## src/rtl/mem_master_pkg.sv

```systemverilog
// Shared widths, FSM state encoding and response tag type for the data-memory initiator.
package mem_master_pkg;
    localparam int unsigned DATA_W    = 18;
    localparam int unsigned ADDR_W    = 13;
    localparam int unsigned LEN_W     = 3;
    localparam int unsigned MEM_DEPTH = 128;

    typedef enum logic [2:0] {
        IDLE,
        RD_ISSUE,
        RD_DRAIN,
        WR,
        ERR
    } state_e;

    typedef struct packed {
        logic valid;
        logic last;
    } rsp_tag_t;
endpackage

```

## src/rtl/mem_master_if.sv

```systemverilog
// Request, response and memory-port signals of mem_master; master = initiator side.
interface mem_master_if #(
    parameter int unsigned DATA_W = mem_master_pkg::DATA_W,
    parameter int unsigned ADDR_W = mem_master_pkg::ADDR_W,
    parameter int unsigned LEN_W  = mem_master_pkg::LEN_W
);
    logic              req_valid;
    logic              req_ready;
    logic              req_write;
    logic [ADDR_W-1:0] req_addr;
    logic [LEN_W-1:0]  req_len;
    logic [DATA_W-1:0] req_wdata;
    logic              rsp_valid;
    logic [DATA_W-1:0] rsp_rdata;
    logic              rsp_last;
    logic              rsp_err;
    logic              busy;
    logic              mem_re_en;
    logic              mem_wr_en;
    logic [ADDR_W-1:0] mem_address;
    logic [DATA_W-1:0] mem_wdata;
    logic [DATA_W-1:0] mem_rdata;

    modport master (
        input  req_valid, req_write, req_addr, req_len, req_wdata, mem_rdata,
        output req_ready, rsp_valid, rsp_rdata, rsp_last, rsp_err, busy,
               mem_re_en, mem_wr_en, mem_address, mem_wdata
    );

    modport slave (
        output req_valid, req_write, req_addr, req_len, req_wdata, mem_rdata,
        input  req_ready, rsp_valid, rsp_rdata, rsp_last, rsp_err, busy,
               mem_re_en, mem_wr_en, mem_address, mem_wdata
    );
endinterface

```

## src/rtl/mem_rsp_pipe.sv

```systemverilog
// Two-stage read tag pipeline plus registered response outputs; error/ack beats bypass the tags.
module mem_rsp_pipe
    import mem_master_pkg::*;
#(
    parameter int unsigned DATA_W = mem_master_pkg::DATA_W
) (
    input  logic              clk,
    input  logic              rst,
    input  rsp_tag_t          tag_i,
    input  logic              inj_valid_i,
    input  logic              inj_err_i,
    input  logic [DATA_W-1:0] mem_rdata_i,
    output logic              rsp_valid_o,
    output logic              rsp_last_o,
    output logic              rsp_err_o,
    output logic [DATA_W-1:0] rsp_rdata_o
);
    rsp_tag_t          stage0_q, stage1_q;
    logic              valid_d, last_d, err_d;
    logic              valid_q, last_q, err_q;
    logic [DATA_W-1:0] rdata_d, rdata_q;

    // stage1 lines up with the cycle the memory presents data for that beat
    always_comb begin
        valid_d = stage1_q.valid | inj_valid_i;
        last_d  = (stage1_q.valid & stage1_q.last) | inj_valid_i;
        err_d   = inj_valid_i & inj_err_i;
        rdata_d = stage1_q.valid ? mem_rdata_i : '0;
    end

    always_ff @(posedge clk) begin
        if (rst) begin
            stage0_q <= '0;
            stage1_q <= '0;
            valid_q  <= 1'b0;
            last_q   <= 1'b0;
            err_q    <= 1'b0;
            rdata_q  <= '0;
        end else begin
            stage0_q <= tag_i;
            stage1_q <= stage0_q;
            valid_q  <= valid_d;
            last_q   <= last_d;
            err_q    <= err_d;
            rdata_q  <= rdata_d;
        end
    end

    assign rsp_valid_o = valid_q;
    assign rsp_last_o  = last_q;
    assign rsp_err_o   = err_q;
    assign rsp_rdata_o = rdata_q;
endmodule

```

## src/rtl/mem_master.sv

```systemverilog
// Data-memory initiator: single/burst reads and single writes with range check and fixed-latency responses.
module mem_master
    import mem_master_pkg::*;
#(
    parameter int unsigned DATA_W    = mem_master_pkg::DATA_W,
    parameter int unsigned ADDR_W    = mem_master_pkg::ADDR_W,
    parameter int unsigned LEN_W     = mem_master_pkg::LEN_W,
    parameter int unsigned MEM_DEPTH = mem_master_pkg::MEM_DEPTH
) (
    input  logic         clk,
    input  logic         rst,
    mem_master_if.master bus
);
    localparam logic [ADDR_W:0] DEPTH_L = (ADDR_W+1)'(MEM_DEPTH);

    state_e            state_q, state_d;
    logic [ADDR_W-1:0] addr_q, addr_d;
    logic [LEN_W-1:0]  cnt_q, cnt_d;
    logic              ready_q;
    logic              re_q, re_d, wr_q, wr_d;
    logic [ADDR_W-1:0] maddr_q, maddr_d;
    logic [DATA_W-1:0] mwdata_q, mwdata_d;
    rsp_tag_t          tag_d;
    logic              inj_valid_d, inj_err_d;
    logic              accept, in_range;
    logic [ADDR_W:0]   end_addr;
    logic              rsp_valid_w, rsp_last_w, rsp_err_w;
    logic [DATA_W-1:0] rsp_rdata_w;

    assign accept   = bus.req_valid & ready_q;
    assign end_addr = {1'b0, bus.req_addr}
                    + (bus.req_write ? '0 : (ADDR_W+1)'(bus.req_len));
    assign in_range = end_addr < DEPTH_L;

    always_ff @(posedge clk) begin
        if (rst) begin
            state_q  <= IDLE;
            addr_q   <= '0;
            cnt_q    <= '0;
            ready_q  <= 1'b1;
            re_q     <= 1'b0;
            wr_q     <= 1'b0;
            maddr_q  <= '0;
            mwdata_q <= '0;
        end else begin
            state_q  <= state_d;
            addr_q   <= addr_d;
            cnt_q    <= cnt_d;
            ready_q  <= (state_d == IDLE);
            re_q     <= re_d;
            wr_q     <= wr_d;
            maddr_q  <= maddr_d;
            mwdata_q <= mwdata_d;
        end
    end

    // addr_q/cnt_q describe the next beat to issue; beat 0 is launched from IDLE
    always_comb begin
        state_d = state_q;
        addr_d  = addr_q;
        cnt_d   = cnt_q;
        unique case (state_q)
            IDLE: begin
                if (accept) begin
                    if (!in_range)         state_d = ERR;
                    else if (bus.req_write) state_d = WR;
                    else begin
                        state_d = RD_ISSUE;
                        addr_d  = bus.req_addr + ADDR_W'(1);
                        cnt_d   = bus.req_len;
                    end
                end
            end
            RD_ISSUE: begin
                if (cnt_q == '0) state_d = RD_DRAIN;
                else begin
                    addr_d = addr_q + ADDR_W'(1);
                    cnt_d  = cnt_q - LEN_W'(1);
                end
            end
            RD_DRAIN: if (rsp_valid_w && rsp_last_w) state_d = IDLE;
            WR:       if (!wr_q) state_d = IDLE;
            ERR:      state_d = IDLE;
            default:  state_d = IDLE;
        endcase
    end

    always_comb begin
        re_d        = 1'b0;
        wr_d        = 1'b0;
        maddr_d     = '0;
        mwdata_d    = '0;
        tag_d       = '0;
        inj_valid_d = 1'b0;
        inj_err_d   = 1'b0;
        unique case (state_q)
            IDLE: begin
                if (accept) begin
                    if (!in_range) begin
                        inj_valid_d = 1'b1;
                        inj_err_d   = 1'b1;
                    end else if (bus.req_write) begin
                        wr_d     = 1'b1;
                        maddr_d  = bus.req_addr;
                        mwdata_d = bus.req_wdata;
                    end else begin
                        re_d    = 1'b1;
                        maddr_d = bus.req_addr;
                        tag_d   = '{valid: 1'b1, last: (bus.req_len == '0)};
                    end
                end
            end
            RD_ISSUE: begin
                if (cnt_q != '0) begin
                    re_d    = 1'b1;
                    maddr_d = addr_q;
                    tag_d   = '{valid: 1'b1, last: (cnt_q == LEN_W'(1))};
                end
            end
            WR:      inj_valid_d = wr_q;
            default: ;
        endcase
    end

    mem_rsp_pipe #(.DATA_W(DATA_W)) u_rsp_pipe (
        .clk         (clk),
        .rst         (rst),
        .tag_i       (tag_d),
        .inj_valid_i (inj_valid_d),
        .inj_err_i   (inj_err_d),
        .mem_rdata_i (bus.mem_rdata),
        .rsp_valid_o (rsp_valid_w),
        .rsp_last_o  (rsp_last_w),
        .rsp_err_o   (rsp_err_w),
        .rsp_rdata_o (rsp_rdata_w)
    );

    assign bus.req_ready   = ready_q;
    assign bus.busy        = ~ready_q;
    assign bus.mem_re_en   = re_q;
    assign bus.mem_wr_en   = wr_q;
    assign bus.mem_address = maddr_q;
    assign bus.mem_wdata   = mwdata_q;
    assign bus.rsp_valid   = rsp_valid_w;
    assign bus.rsp_last    = rsp_last_w;
    assign bus.rsp_err     = rsp_err_w;
    assign bus.rsp_rdata   = rsp_rdata_w;
endmodule

```

## src/flat_wrapper.sv

```systemverilog
// flat-port wrapper written by rule: the top's interface ports become plain ports
module mem_master_flat import mem_master_pkg::*;
#(
    parameter int unsigned DATA_W    = mem_master_pkg::DATA_W,
    parameter int unsigned ADDR_W    = mem_master_pkg::ADDR_W,
    parameter int unsigned LEN_W     = mem_master_pkg::LEN_W,
    parameter int unsigned MEM_DEPTH = mem_master_pkg::MEM_DEPTH
)
  (clk, rst, bus_req_valid, bus_req_write, bus_req_addr, bus_req_len, bus_req_wdata, bus_mem_rdata, bus_req_ready, bus_rsp_valid, bus_rsp_rdata, bus_rsp_last, bus_rsp_err, bus_busy, bus_mem_re_en, bus_mem_wr_en, bus_mem_address, bus_mem_wdata);
  mem_master_if #(.DATA_W(DATA_W), .ADDR_W(ADDR_W), .LEN_W(LEN_W)) bus_i ();
  input  logic clk;
  input  logic rst;
  input wire logic [$bits(bus_i.req_valid)-1:0] bus_req_valid;
  input wire logic [$bits(bus_i.req_write)-1:0] bus_req_write;
  input wire logic [$bits(bus_i.req_addr)-1:0] bus_req_addr;
  input wire logic [$bits(bus_i.req_len)-1:0] bus_req_len;
  input wire logic [$bits(bus_i.req_wdata)-1:0] bus_req_wdata;
  input wire logic [$bits(bus_i.mem_rdata)-1:0] bus_mem_rdata;
  output wire logic [$bits(bus_i.req_ready)-1:0] bus_req_ready;
  output wire logic [$bits(bus_i.rsp_valid)-1:0] bus_rsp_valid;
  output wire logic [$bits(bus_i.rsp_rdata)-1:0] bus_rsp_rdata;
  output wire logic [$bits(bus_i.rsp_last)-1:0] bus_rsp_last;
  output wire logic [$bits(bus_i.rsp_err)-1:0] bus_rsp_err;
  output wire logic [$bits(bus_i.busy)-1:0] bus_busy;
  output wire logic [$bits(bus_i.mem_re_en)-1:0] bus_mem_re_en;
  output wire logic [$bits(bus_i.mem_wr_en)-1:0] bus_mem_wr_en;
  output wire logic [$bits(bus_i.mem_address)-1:0] bus_mem_address;
  output wire logic [$bits(bus_i.mem_wdata)-1:0] bus_mem_wdata;
  assign bus_i.req_valid = bus_req_valid;
  assign bus_i.req_write = bus_req_write;
  assign bus_i.req_addr = bus_req_addr;
  assign bus_i.req_len = bus_req_len;
  assign bus_i.req_wdata = bus_req_wdata;
  assign bus_i.mem_rdata = bus_mem_rdata;
  assign bus_req_ready = bus_i.req_ready;
  assign bus_rsp_valid = bus_i.rsp_valid;
  assign bus_rsp_rdata = bus_i.rsp_rdata;
  assign bus_rsp_last = bus_i.rsp_last;
  assign bus_rsp_err = bus_i.rsp_err;
  assign bus_busy = bus_i.busy;
  assign bus_mem_re_en = bus_i.mem_re_en;
  assign bus_mem_wr_en = bus_i.mem_wr_en;
  assign bus_mem_address = bus_i.mem_address;
  assign bus_mem_wdata = bus_i.mem_wdata;
  mem_master #(.DATA_W(DATA_W), .ADDR_W(ADDR_W), .LEN_W(LEN_W), .MEM_DEPTH(MEM_DEPTH)) u_core (.clk(clk), .rst(rst), .bus(bus_i));
endmodule
```

## config.mk

```make
export PLATFORM = asap7
export DESIGN_NAME = mem_master_flat
export DESIGN_NICKNAME = d
export VERILOG_FILES = /design/src/rtl/mem_master_pkg.sv /design/src/rtl/mem_master_if.sv /design/src/rtl/mem_rsp_pipe.sv /design/src/rtl/mem_master.sv /design/src/flat_wrapper.sv
export SDC_FILE = /design/constraint.sdc
export NUM_CORES = 1
export LEC_CHECK = 0
export ABC_CLOCK_PERIOD_IN_PS = 440
export BUFFER_PORTS_ARGS = -buffer_cell BUFx2_ASAP7_75t_R
export CORE_ASPECT_RATIO = 1.1
export CORE_MARGIN = 3
export CORE_UTILIZATION = 35
export CORNER = WC
export DETAILED_ROUTE_END_ITERATION = 10
export GPL_TIMING_DRIVEN = 1
export HOLD_SLACK_MARGIN = 5.0
export REMOVE_ABC_BUFFERS = 1
export SKIP_LAST_GASP = 1
export SYNTH_ARGS = -nofsm -noshare
export SYNTH_HDL_FRONTEND = slang
export SYNTH_SLANG_ARGS = --single-unit
```

## constraint.sdc

```tcl
# times in ps, capacitances in fF
create_clock -name clk -period 440 [get_ports clk]
set_input_delay 44 -clock clk [delete_from_list [all_inputs] [get_ports clk]]
set_output_delay 44 -clock clk [all_outputs]
set_load 1 [all_outputs]
```

## asap7_excerpts/config.mk

```make
# Excerpt of asap7/config.mk
# The design's config.mk overrides what is set with ?=.
export DONT_USE_CELLS          = *x1p*_ASAP7* *xp*_ASAP7*
export DONT_USE_CELLS          += SDF* ICG*
export MIN_ROUTING_LAYER       ?= M2
export MIN_CLK_ROUTING_LAYER   ?= M4
export MAX_ROUTING_LAYER       ?= M7
```

## asap7_excerpts/tech.lef

```lef
# Excerpt of asap7/lef/asap7_tech_1x_201209.lef
LAYER M1
  TYPE ROUTING ;
  DIRECTION VERTICAL ;
  PITCH 0.036 ;
  WIDTH 0.018 ;
END M1
LAYER M2
  TYPE ROUTING ;
  DIRECTION HORIZONTAL ;
  WIDTH 0.018 ;
  PITCH 0.045 0.036 ;
END M2
LAYER M3
  TYPE ROUTING ;
  DIRECTION VERTICAL ;
  PITCH 0.036 ;
  WIDTH 0.018 ;
END M3
LAYER M4
  TYPE ROUTING ;
  DIRECTION HORIZONTAL ;
  PITCH 0.048 ;
  WIDTH 0.024 ;
END M4
LAYER M5
  TYPE ROUTING ;
  DIRECTION VERTICAL ;
  PITCH 0.048 ;
  WIDTH 0.024 ;
END M5
LAYER M6
  TYPE ROUTING ;
  DIRECTION HORIZONTAL ;
  PITCH 0.064 ;
  WIDTH 0.032 ;
END M6
LAYER M7
  TYPE ROUTING ;
  DIRECTION VERTICAL ;
  PITCH 0.064 ;
  WIDTH 0.032 ;
  TYPE ROUTING ;
  DIRECTION VERTICAL ;
END M7
# Excerpt of asap7/lef/asap7sc7p5t_28_R_1x_220121a.lef
SITE asap7sc7p5t
  CLASS CORE ;
  SIZE 0.054 BY 0.270 ;
END asap7sc7p5t
```

## asap7_excerpts/setRC.tcl

```tcl
# Excerpt of asap7/setRC.tcl
# Resistance in kohm and capacitance in fF, per um of wire. Final timing uses extracted values instead.
set_layer_rc -layer M2 -resistance 4.62311E-02 -capacitance 1.84542E-01
set_layer_rc -layer M3 -resistance 3.63251E-02 -capacitance 1.53955E-01
set_layer_rc -layer M4 -resistance 2.03083E-02 -capacitance 1.89434E-01
set_layer_rc -layer M5 -resistance 1.93005E-02 -capacitance 1.71593E-01
set_layer_rc -layer M6 -resistance 1.18619E-02 -capacitance 1.76146E-01
set_layer_rc -layer M7 -resistance 1.25311E-02 -capacitance 1.47030E-01
set_wire_rc -signal -resistance 3.23151E-02 -capacitance 1.73323E-01
set_wire_rc -clock -resistance 5.13971E-02 -capacitance 1.44549E-01
```

## asap7_excerpts/cells.lib

```liberty
/* An excerpt, not the whole library; the values are those that the flow read. It holds, for a
   selection of cell families, the type with the most instances after synthesis of the first run.
   Some cells of the worst setup path after synthesis of the first run are included. Some of that
   path's arcs have their delay table, with only the index points near the path's slews and loads.
   Where several tables fit an arc's edges, the slowest sets its delay; tables that set no delay on
   this path are left out. The other tables are samples, cut to their first index points. All files
   have the units and conditions of the first. Other cells, attributes and tables are omitted. */
/* asap7/lib/NLDM/asap7sc7p5t_AO_RVT_SS_nldm_211120.lib.gz */
library (asap7sc7p5t_AO_RVT_SS_nldm_211120) {
  delay_model : table_lookup;
  capacitive_load_unit (1,ff);
  leakage_power_unit : "1pW";
  time_unit : "1ps";
  voltage_unit : "1V";
  nom_temperature : 100;
  nom_voltage : 0.63;
  operating_conditions (PVT_0P63V_100C) {
    process : 1;
    temperature : 100;
    voltage : 0.63;
  }
  lu_table_template (delay_template_7x7_x1) {
    variable_1 : input_net_transition;
    variable_2 : total_output_net_capacitance;
  }
  cell (AO32x1_ASAP7_75t_R) {
    area : 0.11664;
    pin (Y) {
      direction : output;
      function : "(A1 * A2 * A3) + (B1 * B2)";
      timing () {
        related_pin : "A3";
        timing_sense : positive_unate;
        timing_type : combinational;
        when : "(A1 * A2 * B1 * !B2)";
        cell_rise (delay_template_7x7_x1) {
          index_1 ("20, 40");
          index_2 ("0.72, 1.44");
          values ( \
            "36.7287, 42.633", \
            "40.5242, 46.4387" \
          );
        }
      }
    }
    pin (A1) {
      direction : input;
      capacitance : 0.466978;
    }
    pin (A2) {
      direction : input;
      capacitance : 0.382854;
    }
    pin (A3) {
      direction : input;
      capacitance : 0.431154;
    }
    pin (B1) {
      direction : input;
      capacitance : 0.415392;
    }
    pin (B2) {
      direction : input;
      capacitance : 0.373094;
    }
  }
}
/* asap7/lib/NLDM/asap7sc7p5t_INVBUF_RVT_SS_nldm_220122.lib.gz */
library (asap7sc7p5t_INVBUF_RVT_SS_nldm_211120) {
  lu_table_template (delay_template_7x7_x1) {
    variable_1 : input_net_transition;
    variable_2 : total_output_net_capacitance;
  }
  cell (BUFx3_ASAP7_75t_R) {
    area : 0.08748;
    pin (Y) {
      direction : output;
      function : "A";
      timing () {
        related_pin : "A";
        timing_sense : positive_unate;
        timing_type : combinational;
        cell_fall (delay_template_7x7_x1) {
          index_1 ("10, 20");
          index_2 ("2.88, 5.76, 11.52");
          values ( \
            "29.8185, 35.4588, 45.4512", \
            "33.4763, 39.1304, 49.1311" \
          );
        }
      }
    }
    pin (A) {
      direction : input;
      capacitance : 0.587707;
    }
  }
  cell (INVx1_ASAP7_75t_R) {
    area : 0.04374;
    leakage_power () {
      value : 707.158;
    }
    pin (Y) {
      direction : output;
      function : "!A";
    }
    pin (A) {
      direction : input;
      capacitance : 0.578766;
    }
  }
}
/* asap7/lib/NLDM/asap7sc7p5t_SEQ_RVT_SS_nldm_220123.lib */
library (asap7sc7p5t_SEQ_RVT_SS_nldm_220123) {
  power_lut_template (passive_power_template_7x1) {
    variable_1 : input_transition_time;
  }
  cell (DFFHQNx1_ASAP7_75t_R) {
    area : 0.2916;
    leakage_power () {
      value : 3148.24;
    }
    pin (QN) {
      direction : output;
      function : "IQN";
    }
    pin (CLK) {
      direction : input;
      capacitance : 0.446638;
      internal_power () {
        when : "(!D * !QN)";
        fall_power (passive_power_template_7x1) {
          index_1 ("5, 10, 20");
          values ( \
            "0.451302, 0.449199, 0.445102" \
          );
        }
      }
    }
    pin (D) {
      direction : input;
      capacitance : 0.524726;
    }
    ff (IQN,IQNN) {
      clocked_on : "CLK";
      next_state : "!D";
    }
  }
}
/* asap7/lib/NLDM/asap7sc7p5t_SIMPLE_RVT_SS_nldm_211120.lib.gz */
library (asap7sc7p5t_SIMPLE_RVT_SS_nldm_211120) {
  lu_table_template (delay_template_7x7_x1) {
    variable_1 : input_net_transition;
    variable_2 : total_output_net_capacitance;
  }
  power_lut_template (power_template_7x7_x1) {
    variable_1 : input_transition_time;
    variable_2 : total_output_net_capacitance;
  }
  cell (AND2x2_ASAP7_75t_R) {
    area : 0.08748;
    leakage_power () {
      value : 2258.46;
    }
    pin (Y) {
      direction : output;
      function : "(A * B)";
      internal_power () {
        related_pin : "B";
        rise_power (power_template_7x7_x1) {
          index_1 ("5, 10, 20");
          index_2 ("1.44, 2.88");
          values ( \
            "0.138848, 0.144898", \
            "0.13715, 0.142799", \
            "0.133599, 0.138831" \
          );
        }
      }
    }
    pin (A) {
      direction : input;
      capacitance : 0.447496;
    }
    pin (B) {
      direction : input;
      capacitance : 0.490388;
    }
  }
  cell (NAND2x1_ASAP7_75t_R) {
    area : 0.08748;
    pin (Y) {
      direction : output;
      function : "(!A) + (!B)";
      timing () {
        related_pin : "A";
        timing_sense : negative_unate;
        timing_type : combinational;
        cell_fall (delay_template_7x7_x1) {
          index_1 ("40, 80");
          index_2 ("0.72, 1.44, 2.88, 5.76");
          values ( \
            "18.3263, 22.4295, 29.7093, 42.6", \
            "23.3257, 28.7459, 37.6811, 52.6073" \
          );
        }
      }
    }
    pin (A) {
      direction : input;
      capacitance : 0.924899;
    }
    pin (B) {
      direction : input;
      capacitance : 0.924444;
    }
  }
  cell (OR5x1_ASAP7_75t_R) {
    area : 0.11664;
    pin (Y) {
      direction : output;
      function : "(A) + (B) + (C) + (D) + (E)";
      timing () {
        related_pin : "E";
        timing_sense : positive_unate;
        timing_type : combinational;
        cell_fall (delay_template_7x7_x1) {
          index_1 ("5, 10, 20, 40");
          index_2 ("1.44, 2.88, 5.76");
          values ( \
            "77.7301, 88.9244, 106.953", \
            "78.8959, 90.0949, 108.141", \
            "80.7947, 91.9709, 110.042", \
            "83.8743, 95.0801, 113.129" \
          );
        }
      }
    }
    pin (A) {
      direction : input;
      capacitance : 0.483058;
    }
    pin (B) {
      direction : input;
      capacitance : 0.434739;
    }
    pin (C) {
      direction : input;
      capacitance : 0.433194;
    }
    pin (D) {
      direction : input;
      capacitance : 0.434474;
    }
    pin (E) {
      direction : input;
      capacitance : 0.47167;
    }
  }
}
```

# The excerpt's cells in the synthesized netlist of the first run
[synth_cells_by_type] cell="DFFHQNx1" count=76 total_area_um2=22.162
[synth_cells_by_type] cell="INVx1" count=72 total_area_um2=3.149
[synth_cells_by_type] cell="AND2x2" count=50 total_area_um2=4.374
[synth_cells_by_type] cell="NAND2x1" count=15 total_area_um2=1.312
[synth_cells_by_type] cell="OR5x1" count=5 total_area_um2=0.583
[synth_cells_by_type] cell="BUFx3" count=3 total_area_um2=0.262
[synth_cells_by_type] cell="AO32x1" count=1 total_area_um2=0.117
[synth_cells_by_type] cell="other types (27)" count=158 total_area_um2=17.379
[synth_cells_by_type] cell="total" count=380 total_area_um2=49.339

# Worst setup path after synthesis of the first run, arc by arc
# Ideal clock, no wire load.
[synth_launch] kind="register -> register" launch_clk_at_ps=0.0
[synth_arcs] cell="DFFHQNx1" pins="CLK to QN" edges="rise to rise" input_slew_ps=0.0 fanout=4 load_cap_fF=2.38 cell_delay_ps=82.9 t_out_ps=82.9
[synth_arcs] cell="NAND2x1" pins="A to Y" edges="rise to fall" input_slew_ps=52.0 fanout=2 load_cap_fF=1.59 cell_delay_ps=25.1 t_out_ps=108.0
[synth_arcs] cell="BUFx6f" pins="A to Y" edges="fall to fall" input_slew_ps=27.8 fanout=10 load_cap_fF=6.26 cell_delay_ps=35.4 t_out_ps=143.4
[synth_arcs] cell="BUFx3" pins="A to Y" edges="fall to fall" input_slew_ps=18.1 fanout=10 load_cap_fF=6.63 cell_delay_ps=39.9 t_out_ps=183.3
[synth_arcs] cell="OR3x1" pins="C to Y" edges="fall to fall" input_slew_ps=29.2 fanout=2 load_cap_fF=1.34 cell_delay_ps=52.7 t_out_ps=236.0
[synth_arcs] cell="AND2x2" pins="A to Y" edges="fall to fall" input_slew_ps=25.5 fanout=2 load_cap_fF=0.93 cell_delay_ps=35.3 t_out_ps=271.3
[synth_arcs] cell="OR5x1" pins="E to Y" edges="fall to fall" input_slew_ps=13.2 fanout=2 load_cap_fF=1.57 cell_delay_ps=80.5 t_out_ps=351.8
[synth_arcs] cell="NAND3x1" pins="C to Y" edges="fall to rise" input_slew_ps=36.0 fanout=1 load_cap_fF=0.43 cell_delay_ps=29.6 t_out_ps=381.4
[synth_arcs] cell="AO32x1" pins="A3 to Y" edges="rise to rise" input_slew_ps=29.6 fanout=1 load_cap_fF=0.51 cell_delay_ps=36.8 t_out_ps=418.2
[synth_arcs] cell="BUFx2" pins="A to Y" edges="rise to rise" input_slew_ps=19.1 fanout=1 load_cap_fF=0.52 cell_delay_ps=26.2 t_out_ps=444.4
[synth_capture] t_arrival_ps=444.4 t_required_ps=412.4 slack_ps=-32.0

==> run summary, run 1 <==
The run finished, with violations left. The final reports fail on negative setup slack. For the worst setup path, the data arrival time is 547 ps.

The count of nets left with antenna violations once routing finished came out at 0. The H-tree level count was 3; the maximum vdd ir drop was 2750 uV. The maximum fanout encountered on the critical timing path is 6, and the number of synthesized register bits is 76. The fraction of the yosys area taken by sequential cells was 44.9%. Walking the worst path, the cells encountered are NAND2x1, BUFx6f, BUFx6f, OR4x1, OA21x2, OR5x1, OA211x2, OR3x1. Max-cap violations in this run came to 0. At the worst endpoint, the required time is 528 ps.

In the routed layout, each cell is associated on average with a via count of 5.84. The horizontal extent of the die is 17.3 um, and the buffer and inverter count on the worst path is 2. Most repeated library cell on the critical path: BUFx6f. The critical path endpoint category is a register. At the end of routability-driven placement, the weighted congestion stood at 0.531. Count of synthesis-stage warnings from yosys: 1. Summing internal, switching and leakage power gives 325 uW. The fraction of final layout cells with drive strength greater than 1 was 57.3%; the starting utilization of the core area was 36.0%. For this block, the via count after detailed routing is 4276.

For this run, global-route usage on M2 was measured as 12.6%. The startpoint-to-endpoint class of the critical path is register to register. Summed over all failing endpoints, the final setup total negative slack is -59.5 ps.

Detailed placement finished with a half-perimeter wire length of 1100 um. Global routing used 5.48% of the available tracks across all layers. The final-report setup violation count was 6. The most congested layer reported by global routing is M2. The routed design could run at a clock period as short as 459 ps.

In this run the tightest slew margin relative to its limit is 45.5%. The run gives 0 as the number of failing hold endpoints at the final stage. Number of design-rule violations left by the first detailed-router iteration: 75. Wires add up to 1470 um.

The cell type with the largest total area after synthesis is DFFHQNx1. The die covers 320 um2. Timing would allow up to 2.18 GHz. The synthesized netlist occupies a cell area of 49.3 um2.

The tools report the first-pass GRT wire length as 2230 um. On the critical path, the stage with the largest delay is an instance of DFFHQNx1. 112 I/O pins were placed. Counting distinct cell types in the post-synthesis netlist gives 34. The pre-antenna-repair detailed-routing pass consisted of 4 iterations. The clock latency on the worst-skew pair is 92 ps.

The number of inserted filler cells in the final layout is 676. For this design the static power due to leakage is 1010 nW. The peak per-stage delay on the critical path is 89 ps, and the clock transition at the registers of the reported paths is 36 ps. The via count of the first global-routing pass was 4060; the core footprint was 137 um2. TritonCTS built the clock tree.

The worst hold path belongs to the class input pin to register. In this run, CTS created clock tree buffers numbering 9. For this run, design rule violations remaining after detail routing come to 0.

Final-stage net count: 694. Synthesis handed over a netlist of 380 instances. The proportion of synthesized flip-flops having asynchronous set or reset was 0%; the global-route track usage on M4 was 3.33%. The number of max-slew violations in the final report is 0, and the final cycle utilization of the critical path is 104%. Summed over all layers, the global routing overflow is 0. The average instance in the mapped netlist occupies 0.130 um2.

After detailed routing, the average wire length per cell comes to 2.01 um. The overall die height is 18.5 um, and the maximum root-to-sink buffer count is 2. By count the netlist is led by DFFHQNx1 (76), INVx1 (72), AND2x2 (50), AO21x1 (17), NOR2x1 (17). After routing the design area is 73.0 um2.

From synthesis to final layout, the design area changed by 47.9%. The repair_antennas step left the layout with diodes totalling 0. Cells fill 53.2% of the core in the end.

Of the post-synthesis cell area, the dominant cell type holds 44.9%. The prevailing post-synth register cell was DFFHQNx1. Pin count of the biggest net entering global routing: 22. The clock root buffer master is BUFx4. STA classifies the critical path startpoint as a register. For the pin with the worst max-slew slack, the measured transition is 174 ps. The cell area reported after detailed placement was 63.6 um2.

After synthesis, the cell types taking the most area are DFFHQNx1 (45%), AND2x2 (8.9%), INVx1 (6.4%). Broken down by cell family, the worst path's largest delay share belongs to simple AND/OR/NAND/NOR gates. For this run, global-route usage on M3 was measured as 9.17%. Clock skew on the completed layout was measured at 5.86 ps. Most common cell in the synthesized netlist: DFFHQNx1. The final worst-path setup slack is -18.8 ps.

Setup repair after global routing could not meet its margin everywhere. The power density of the placed cells came out at 4450 mW/mm2. The number of rows created at floorplan is 45. Clock tree synthesis found a total of 76 sinks. In this run the tool buffered the top-level ports with 111 buffer cells. Final hold analysis gives a worst-case slack of 11.4 ps.
-- final timing paths --
| path | from | endpoint | slack, ps | depth (start not counted) |
|---|---|---|---|---|
| min reg2reg | u_core.u_rsp_pipe.stage0_q[0] | u_core.u_rsp_pipe.stage1_q[0] | 68 | 1 |
| max | u_core.state_q[2] | u_core.addr_q[12] | -19 | 8 |
| max reg2reg | u_core.state_q[2] | u_core.addr_q[12] | -19 | 8 |
| min | bus_req_addr[4] | u_core.bus.mem_address[4] | 11 | 3 |
-- state kept, by name, indices dropped and copies added (netlist names) --
name	flops
u_core.bus.mem_wdata	18
u_core.u_rsp_pipe.rsp_rdata_o	18
u_core.addr_q	13
u_core.bus.mem_address	13
u_core.cnt_q	3
u_core.state_q	3
u_core.u_rsp_pipe.stage1_q	2
u_core.bus.mem_re_en	1
u_core.bus.mem_wr_en	1
u_core.bus.req_ready	1
u_core.u_rsp_pipe.rsp_last_o	1
u_core.u_rsp_pipe.rsp_valid_o	1
u_core.u_rsp_pipe.stage0_q	1
-- metrics by stage --
step                      worst slack (ps)  cells
after floorplan                       -163    366
after global placement               -6.24    626
after detailed placement             -10.3    626
after CTS                            -12.6    726
after global routing                 -26.7    732
final                                -18.8    732
-- routing by layer --
metal  part of all wire (%)  routed length, um
M2                       42                614
M3                       41                598
M4                       13                194
M5                      4.2                 62
M6                        0                  0
M7                        0                  0
-- cells in the final DEF, fill, tap and decap left out, types with 4 or more instances in the layout --
master    Yosys  final
AND2x2       50     49
AND3x1       11     11
AO21x1       17     16
AO22x1       10     10
AOI21x1       9      9
BUFx2         9    241
BUFx3         3     12
BUFx4         0      9
BUFx6f        2      5
DFFHQNx1     76     76
INVx1        72     71
NAND2x1      15     15
NOR2x1       17     16
OA211x2       9      9
OA21x2       12     13
OAI21x1      10     10
OR2x2         5      4
OR3x1        14     14
OR4x1         7      7
OR5x1         5      5
XNOR2x2       6      6
-- power breakdown --
group	switching, mW	total (mW)	leakage (nW)	internal, mW
Combinational	0.0167	0.0409	784	0.0234
Sequential	0.000541	0.162	192	0.161
Clock	0.0543	0.122	37.8	0.0675
-- worst reg2reg max path, delay by kind of cell (launching register included) --
family,cells,stage delay [ps]
compound gates,2,84
simple gates,4,215
buf+inv,2,68
flops,1,89
-- logic make-up after synthesis --
group	Yosys count	synth area share, %
and+or+nand+nor	130	24.4
buffers and inverters	86	8.84
xor gates and xnor gates	7	2.28
DFF	76	44.9
AOI/OAI and AO/OA	81	19.6
-- what timing repair did --
| action | in CTS | in global routing |
|---|---|---|
| resized for setup | 5 | 11 |
| setup buffers | 2 | 4 |
| endpoints found under the setup margin | 27 | 43 |
| cloned | 2 | 2 |
| pin swaps | 3 | 13 |
| hold endpoints to repair | 42 | 0 |
| hold buffers | 81 | 0 |
-- area by class of cell --
class	instances	area (um2)	share of cell area, %
Multi-Input combinational cell	221	23.6	32.3
Sequential cell	76	22.2	30.4
Timing Repair Buffer	258	19.4	26.6
Inverter	72	3.16	4.33
Tap cell	90	2.62	3.60
Clock buffer	14	1.95	2.68
Clock inverter	1	0.102	0.140
Power figures use the tool's default switching activity.
==> run 2: changes to the inputs <==
--- a/config.mk
+++ b/config.mk
@@ -14,7 +14,6 @@
 export DETAILED_ROUTE_END_ITERATION = 10
 export GPL_TIMING_DRIVEN = 1
 export HOLD_SLACK_MARGIN = 5.0
-export REMOVE_ABC_BUFFERS = 1
 export SKIP_LAST_GASP = 1
 export SYNTH_ARGS = -nofsm -noshare
 export SYNTH_HDL_FRONTEND = slang
==> constraint.sdc (replaced) <==
# times in ps, capacitances in fF
create_clock -name clk -period 440 [get_ports clk]
set_input_delay 44 -clock clk [delete_from_list [all_inputs] [get_ports clk]]
set_output_delay 44 -clock clk [all_outputs]
set_load 5 [all_outputs]
==> run 2 against run 1 <==
The run still ends with negative setup slack unresolved. Core utilization increased by 0.55 points. Sequential share of layout area is 0.31 points lower. Routed wire length is 0.14% higher. Hold slack is essentially flat. Final cell count rose by 0.68%. Combinational power grew 3%. Die area unchanged. Via count barely moved. Fmax is 1.1% higher. Critical path type unchanged. Critical endpoint is now u_core.addr_q[10]. Largest cell class unchanged. Largest power group unchanged.
==> run summary, run 2 (synthesis results as in run 1) <==
The total wire length came out at 1470 um (+0.14%). The checks that failed: negative setup slack. The starting utilization of the core area was 36.0% (unchanged); the H-tree level count was 3 (unchanged). The run gives -13.8 ps (+4.98 ps) as the final worst-path setup slack.

Via density per instance: 5.81 (-0.59%). The post-layout instance area came out at 73.7 um2 (+1.0%). The overall die height is 18.5 um (unchanged). For the post-placement worst setup slack, the log shows -10.8 ps (-0.584 ps). Clock transition at the registers of the reported paths: 40 ps (+4 ps). The run finished, with violations left. The tools report the sum of negative setup slack as -65.5 ps (-5.97 ps). The average routed wire per standard cell is 2.00 um (-0.54%), and the count of input and output buffers is 111 (unchanged). Final cycle utilization of the critical path: 103% (-1.1 points). The reg2reg setup slack was -14 ps (+5 ps); the pin count of the biggest net entering global routing was 21 (-4.5%).

In this run the worst hold path is classified as input pin to register. Timing-limited maximum frequency: 2.20 GHz (+1.1%). The logs give 4280 (+0.094%) for the via count and 137 um2 (unchanged) for the core footprint.

The maximum root-to-sink buffer count is 2 (unchanged), and the final weighted congestion in routability-driven placement is 0.567 (+6.8%). Maximum fanout encountered on the critical timing path: 5 (-1). For the number of clock buffers inserted by TritonCTS, the log shows 9 (unchanged). The number of ports placed on the die boundary is 112 (unchanged).

Setup repair after global routing could not meet its margin everywhere. The final total power was 328 uW (+1.0%). The logs give 63.4 um2 (-0.32%) for the cell area reported after detailed placement and 320 um2 (unchanged) for the die area. The remaining number of nets flagged by the antenna check after routing is 0 (unchanged), and the horizontal extent of the die is 17.3 um (unchanged). In this run the most critical hold path is launched from bus_req_addr[5]. The path depth of the worst reg2reg path was 7 (-1). The final-stage net count was 698 (+0.58%). The tree is rooted in a BUFx4. The via count of the first global-routing pass was 4125 (+1.6%); the total clock sinks was 76 (unchanged). Commonest non-fill, non-tap cell in the layout: BUFx2. Leaving out fill and tap cells, the most frequent cells in the layout are BUFx2 (248), DFFHQNx1 (76), INVx1 (71). The logs give 45 (unchanged) for the number of rows created at floorplan and 737 (+0.68%) for the number of cells in the finished layout apart from fillers. The fraction of final layout cells with drive strength greater than 1 came out at 58.0% (+0.64 points). Static leakage power: 1020 nW (+0.62%).

The total track usage is 5.37% (-0.11 points). The tools report the terminus of the critical flop-to-flop path as u_core.addr_q[10]. The actual slew at the worst max-slew pin is 176 ps (+2.04 ps), and the worst hold slack is 11.4 ps (+0.0284 ps). TritonCTS built the clock tree. The number of max-slew violations in the final report was 0 (unchanged). The type of origin of the critical path was a register. The run gives 93 ps (about the same) as the clock latency on the worst-skew pair. Wire length the detailed router placed on M2: 563 um (-8.3%). The cell depth of the worst min-delay path works out to 3 (unchanged).

The logs give 3070 uV (+12%) for the maximum vdd ir drop and 44.9% (-0.64 points) for the max-slew headroom at the worst pin. The critical path endpoint category is a register. The power density of the placed cells works out to 4450 mW/mm2 (about the same).

The logs give 150 um (-23%) for the sum of M4 wire segment lengths after detailed routing and 649 um (+8.5%) for the total M3 wirelength after detailed routing. The detailed-router iteration count before antenna repair came out at 4 (unchanged). The total nets after synthesis was 436; the area growth from synthesis to layout was 49.5%. The utilization after layout was 53.8% (+0.55 points). The data required time of the worst path was 513 ps (-15 ps). The logs give 66 (-12%) for the number of design-rule violations left by the first detailed-router iteration and 10 (+4) for the final-report setup violation count. For the antenna diode count, the log shows 0 (unchanged). The final worst clock skew came out at 5.78 ps (-0.0760 ps). The final critical delay including setup and external delays is 454 ps (-4.98 ps), and the number of inserted filler cells in the final layout is 695 (+2.8%). The number of cells in the design after placement was 624 (-0.32%); the first-pass GRT wire length was 2160 um (-2.9%).

The critical path arrival is 527 ps (-20 ps). For the overflow left after global routing, the log shows 0 (unchanged). In this run the critical register-to-register path is launched from u_core.state_q[1]. The run gives 0 (unchanged) as the detailed-route DRC error count. The worst hold path terminates at u_core.bus.mem_address[5].

Number of failing hold endpoints at the final stage: 0 (unchanged). The startpoint-to-endpoint class of the critical path was register to register. The post-detailed-placement half-perimeter wirelength came out at 1100 um (-0.51%).

For the number of violations of the max-capacitance limit, the log shows 0 (unchanged).
-- run 2: where the power goes --
group	switching, mW	total [mW]	internal (mW)
clock network	0.0636	0.125	0.0609
registers	0.000588	0.161	0.161
logic	0.0179	0.0420	0.0233
-- run 2: final cells by class --
class | count | area, um2 | share of cell area (%)
multi-input cells | 221 | 23.7 | 32.1
clock buffers | 11 | 1.56 | 2.12
clock inverters | 5 | 0.977 | 1.32
well taps | 90 | 2.62 | 3.56
repair buffers | 262 | 19.6 | 26.6
inverters | 72 | 3.16 | 4.29
flip-flops and latches | 76 | 22.2 | 30.1
-- run 2: routing by layer --
layer / track usage [%] / up-vias / part of all wire (%)
M7: 0 / - / 0
M6: 0 / 0 / 0
M5: 2.97 / 0 / 7.3
M4: 2.42 / 70 / 10
M3: 10.1 / 229 / 44
M2: 10.9 / 2214 / 38
M1: - / 1767 / -
-- run 2: worst max-delay path, cell delays in order, from the launching register on --
cell and delay [ps]:
DFFHQNx1 98, NAND2x2 28, BUFx6f 34, OR5x1 83, AO222x2 66, OR3x1 47
XNOR2x2 43, AO22x1 32
-- run 2: how the worst max path moves through the flow --
stage	start	end	slack, ps
after CTS	u_core.state_q[2]	u_core.addr_q[10]	-12
after detailed placement	u_core.state_q[1]	u_core.addr_q[10]	-11
final	u_core.state_q[1]	u_core.addr_q[10]	-14
after global routing	u_core.state_q[1]	u_core.addr_q[10]	-23
after global placement	u_core.state_q[1]	u_core.addr_q[10]	-6
after floorplan	u_core.state_q[1]	u_core.addr_q[8]	-24
-- run 2: repair_timing --
item,4_1_cts,5_1_grt
pin swaps,10,8
gates resized for setup,5,9
hold buffers,78,2
hold endpoints to repair,41,2
endpoints found under the setup margin,28,44
cloned,2,2
setup buffers,8,5
==> run 3: changes to the inputs <==
==> constraint.sdc (replaced) <==
# times in ps, capacitances in fF
create_clock -name clk -period 440 [get_ports clk]
set_input_delay 66 -clock clk [delete_from_list [all_inputs] [get_ports clk]]
set_output_delay 66 -clock clk [all_outputs]
set_load 5 [all_outputs]
==> run 3 against run 2 <==
The run still ends with negative setup slack unresolved. Combinational power decreased by 11%. Worst setup slack improved by 1.2 ps. First-iteration DRC count is 12% lower. Fmax increased by 0.26%.
==> run summary, run 3 (synthesis results as in run 1) <==
The run finished, with violations left. The final reports fail on negative setup slack. The logs give 3914 (-5.1%) for the via count of the first global-routing pass and 0 (unchanged) for the remaining number of nets flagged by the antenna check after routing.

The tools report the final-report setup violation count as 10 (unchanged). For the starting utilization of the core area, the log shows 36.0% (unchanged). The power dissipated by switching net loads was 77.1 uW (-6.0%); the final weighted congestion in routability-driven placement was 0.557 (-1.7%). The max-slew headroom at the worst pin was 46.6% (+1.7 points); the power density of the placed cells was 4200 mW/mm2 (-5.5%). The number of failing hold endpoints at the final stage was 0 (unchanged); the final worst clock skew was 6.97 ps (+1.19 ps).

The number of ports placed on the die boundary is 112 (unchanged), and the detailed-router iteration count before antenna repair is 4 (unchanged). The root buffer cell chosen for the clock tree is BUFx4. The core footprint is 137 um2 (unchanged), and the fraction of final layout cells with drive strength greater than 1 is 55.5% (-2.5 points).

The tools report the antenna diode count as 0 (unchanged). The area growth from synthesis to layout works out to 42.8%. The H-tree level count is 3 (unchanged), and the final cycle utilization of the critical path is 103% (-0.27 points). The final total power is 296 uW (-9.8%), and the number of violations of the max-capacitance limit is 0 (unchanged). Final worst-path setup slack: -12.6 ps (+1.19 ps). The tools report the maximum vdd ir drop as 3060 uV (-0.43%).

The run gives 967 nW (-5.2%) as the static leakage power. Setup repair after global routing could not meet its margin everywhere. The tools report the clock latency on the worst-skew pair as 93 ps (about the same). The via count was 4072 (-4.9%). The count of input and output buffers is 111 (unchanged).

TritonCTS built the clock tree. The logs give 2 (unchanged) for the maximum root-to-sink buffer count and 514 ps (about the same) for the data required time of the worst path. The tools report the type of origin of the critical path as a register. The clock transition at the registers of the reported paths was 39 ps (about the same); the final-stage net count was 662 (-5.2%). The worst min-delay path class is input pin to register. For the critical path arrival, the log shows 527 ps (about the same).

For the number of max-slew violations in the final report, the log shows 0 (unchanged). The cell area reported after detailed placement is 64.1 um2 (+1.2%). The run gives 0 (unchanged) as the overflow left after global routing. Post-layout instance area: 70.4 um2 (-4.5%).

The library cell used most frequently in the layout, excluding fill and tap cells, is BUFx2. The worst hold slack came out at 10.5 ps (-0.848 ps). The maximum fanout encountered on the critical timing path was 6 (+1). The run gives 76 (unchanged) as the total clock sinks. The setup path with the least slack is of type register to register. The run gives 19 (-9.5%) as the pin count of the biggest net entering global routing. The final critical delay including setup and external delays is 453 ps (-1.19 ps), and the overall die height is 18.5 um (unchanged).

The share of power burned in the clock network was 32.7% (-5.3 points). The average routed wire per standard cell was 2.03 um (+1.7%); the relative contribution of sequential cells to total power was 54.6% (+5.4 points). The net switching share of the total power was 26.1% (+1.0 points). For the timing-limited maximum frequency, the log shows 2.21 GHz (+0.26%).

The tools report the critical path endpoint category as a register. The library cells used most frequently in the layout, excluding fill and tap cells, are BUFx2 (215), DFFHQNx1 (76), INVx1 (71). Number of design-rule violations left by the first detailed-router iteration: 58 (-12%). The post-detailed-placement half-perimeter wirelength is 1130 um (+3.1%). For the first-pass GRT wire length, the log shows 2100 um (-2.9%). The run gives 320 um2 (unchanged) as the die area. For the total nets after synthesis, the log shows 436 (unchanged). The detailed-route DRC error count was 0 (unchanged); the total internal power was 218 uW (-11%).

The via density per instance is 5.81 (about the same), and the total wire length is 1420 um (-3.3%). The actual slew at the worst max-slew pin was 171 ps (-5.58 ps); the total track usage was 5.26% (-0.11 points). For the number of clock buffers inserted by TritonCTS, the log shows 9 (unchanged).

The power share of the combinational group was 12.6% (-0.2 points); the horizontal extent of the die was 17.3 um (unchanged). The number of rows created at floorplan came out at 45 (unchanged).
==> run 3: worst max-delay path, stage by stage (launching register included) <==
cell and delay [ps]:
DFFHQNx1 98, NAND2x2 28, BUFx6f 35, OR5x1 81, AO222x2 68, OR3x1 47
XNOR2x2 43, AO22x2 31
==> run 3: final cells by class <==
| type | count | area, um2 |
|---|---|---|
| Fill cell | 716 | 66.7 |
| Timing Repair Buffer | 226 | 16.9 |
| Sequential cell | 76 | 22.2 |
| Clock inverter | 6 | 0.787 |
| Tap cell | 90 | 2.62 |
| Clock buffer | 10 | 0.991 |
| Inverter | 72 | 3.16 |
| Multi-Input combinational cell | 221 | 23.8 |
==> run 3: metrics by stage <==
step | setup slack [ps] | cells | TNS, ps | util, %
3_3_place_gp | -7.72 | 634 | -154 | 46.8
6_report | -12.6 | 701 | -79.9 | 51.4
3_5_place_dp | -10.3 | 634 | -205 | 46.8
5_1_grt | -24.8 | 701 | -284 | 51.4
2_1_floorplan | -24.0 | 380 | -102 | -
4_1_cts | -15.2 | 693 | -79.0 | 50.5
==> run 3: metal layers <==
| metal | GRT usage, % | share of wire (%) | wire, um |
|---|---|---|---|
| M2 | 10.7 | 37 | 530 |
| M3 | 9.98 | 44 | 633 |
| M4 | 2.53 | 12 | 165 |
| M5 | 2.55 | 6.6 | 94 |
| M6 | 0 | 0 | 0 |
| M7 | 0 | 0 | 0 |
==> run 3: what timing repair did <==
action,CTS,global route
resized for setup,2,9
endpoints found under the setup margin,27,43
hold buffers,38,0
pin swaps,1,11
setup buffers,4,5
cloned,1,3
hold endpoints to repair,38,0
==> run 3: worst paths after layout <==
check,slack [ps],end,depth (start not counted),start
hold reg to reg,66,u_core.u_rsp_pipe.rsp_last_o,1,u_core.u_rsp_pipe.stage1_q[0]
setup / recovery,-13,u_core.addr_q[10],7,u_core.state_q[2]
setup reg to reg,-13,u_core.addr_q[10],7,u_core.state_q[2]
hold / removal,11,u_core.addr_q[3],2,rst
==> run 3: power by group through the flow <==
stage                     logic [mW]  registers [mW]  clock network, mW
after detailed placement      0.0317           0.168                  0
after floorplan               0.0158           0.169                  0
after CTS                     0.0367           0.162             0.0995
after global routing          0.0392           0.161              0.104
after global placement        0.0315           0.168                  0
final                         0.0374           0.162             0.0969
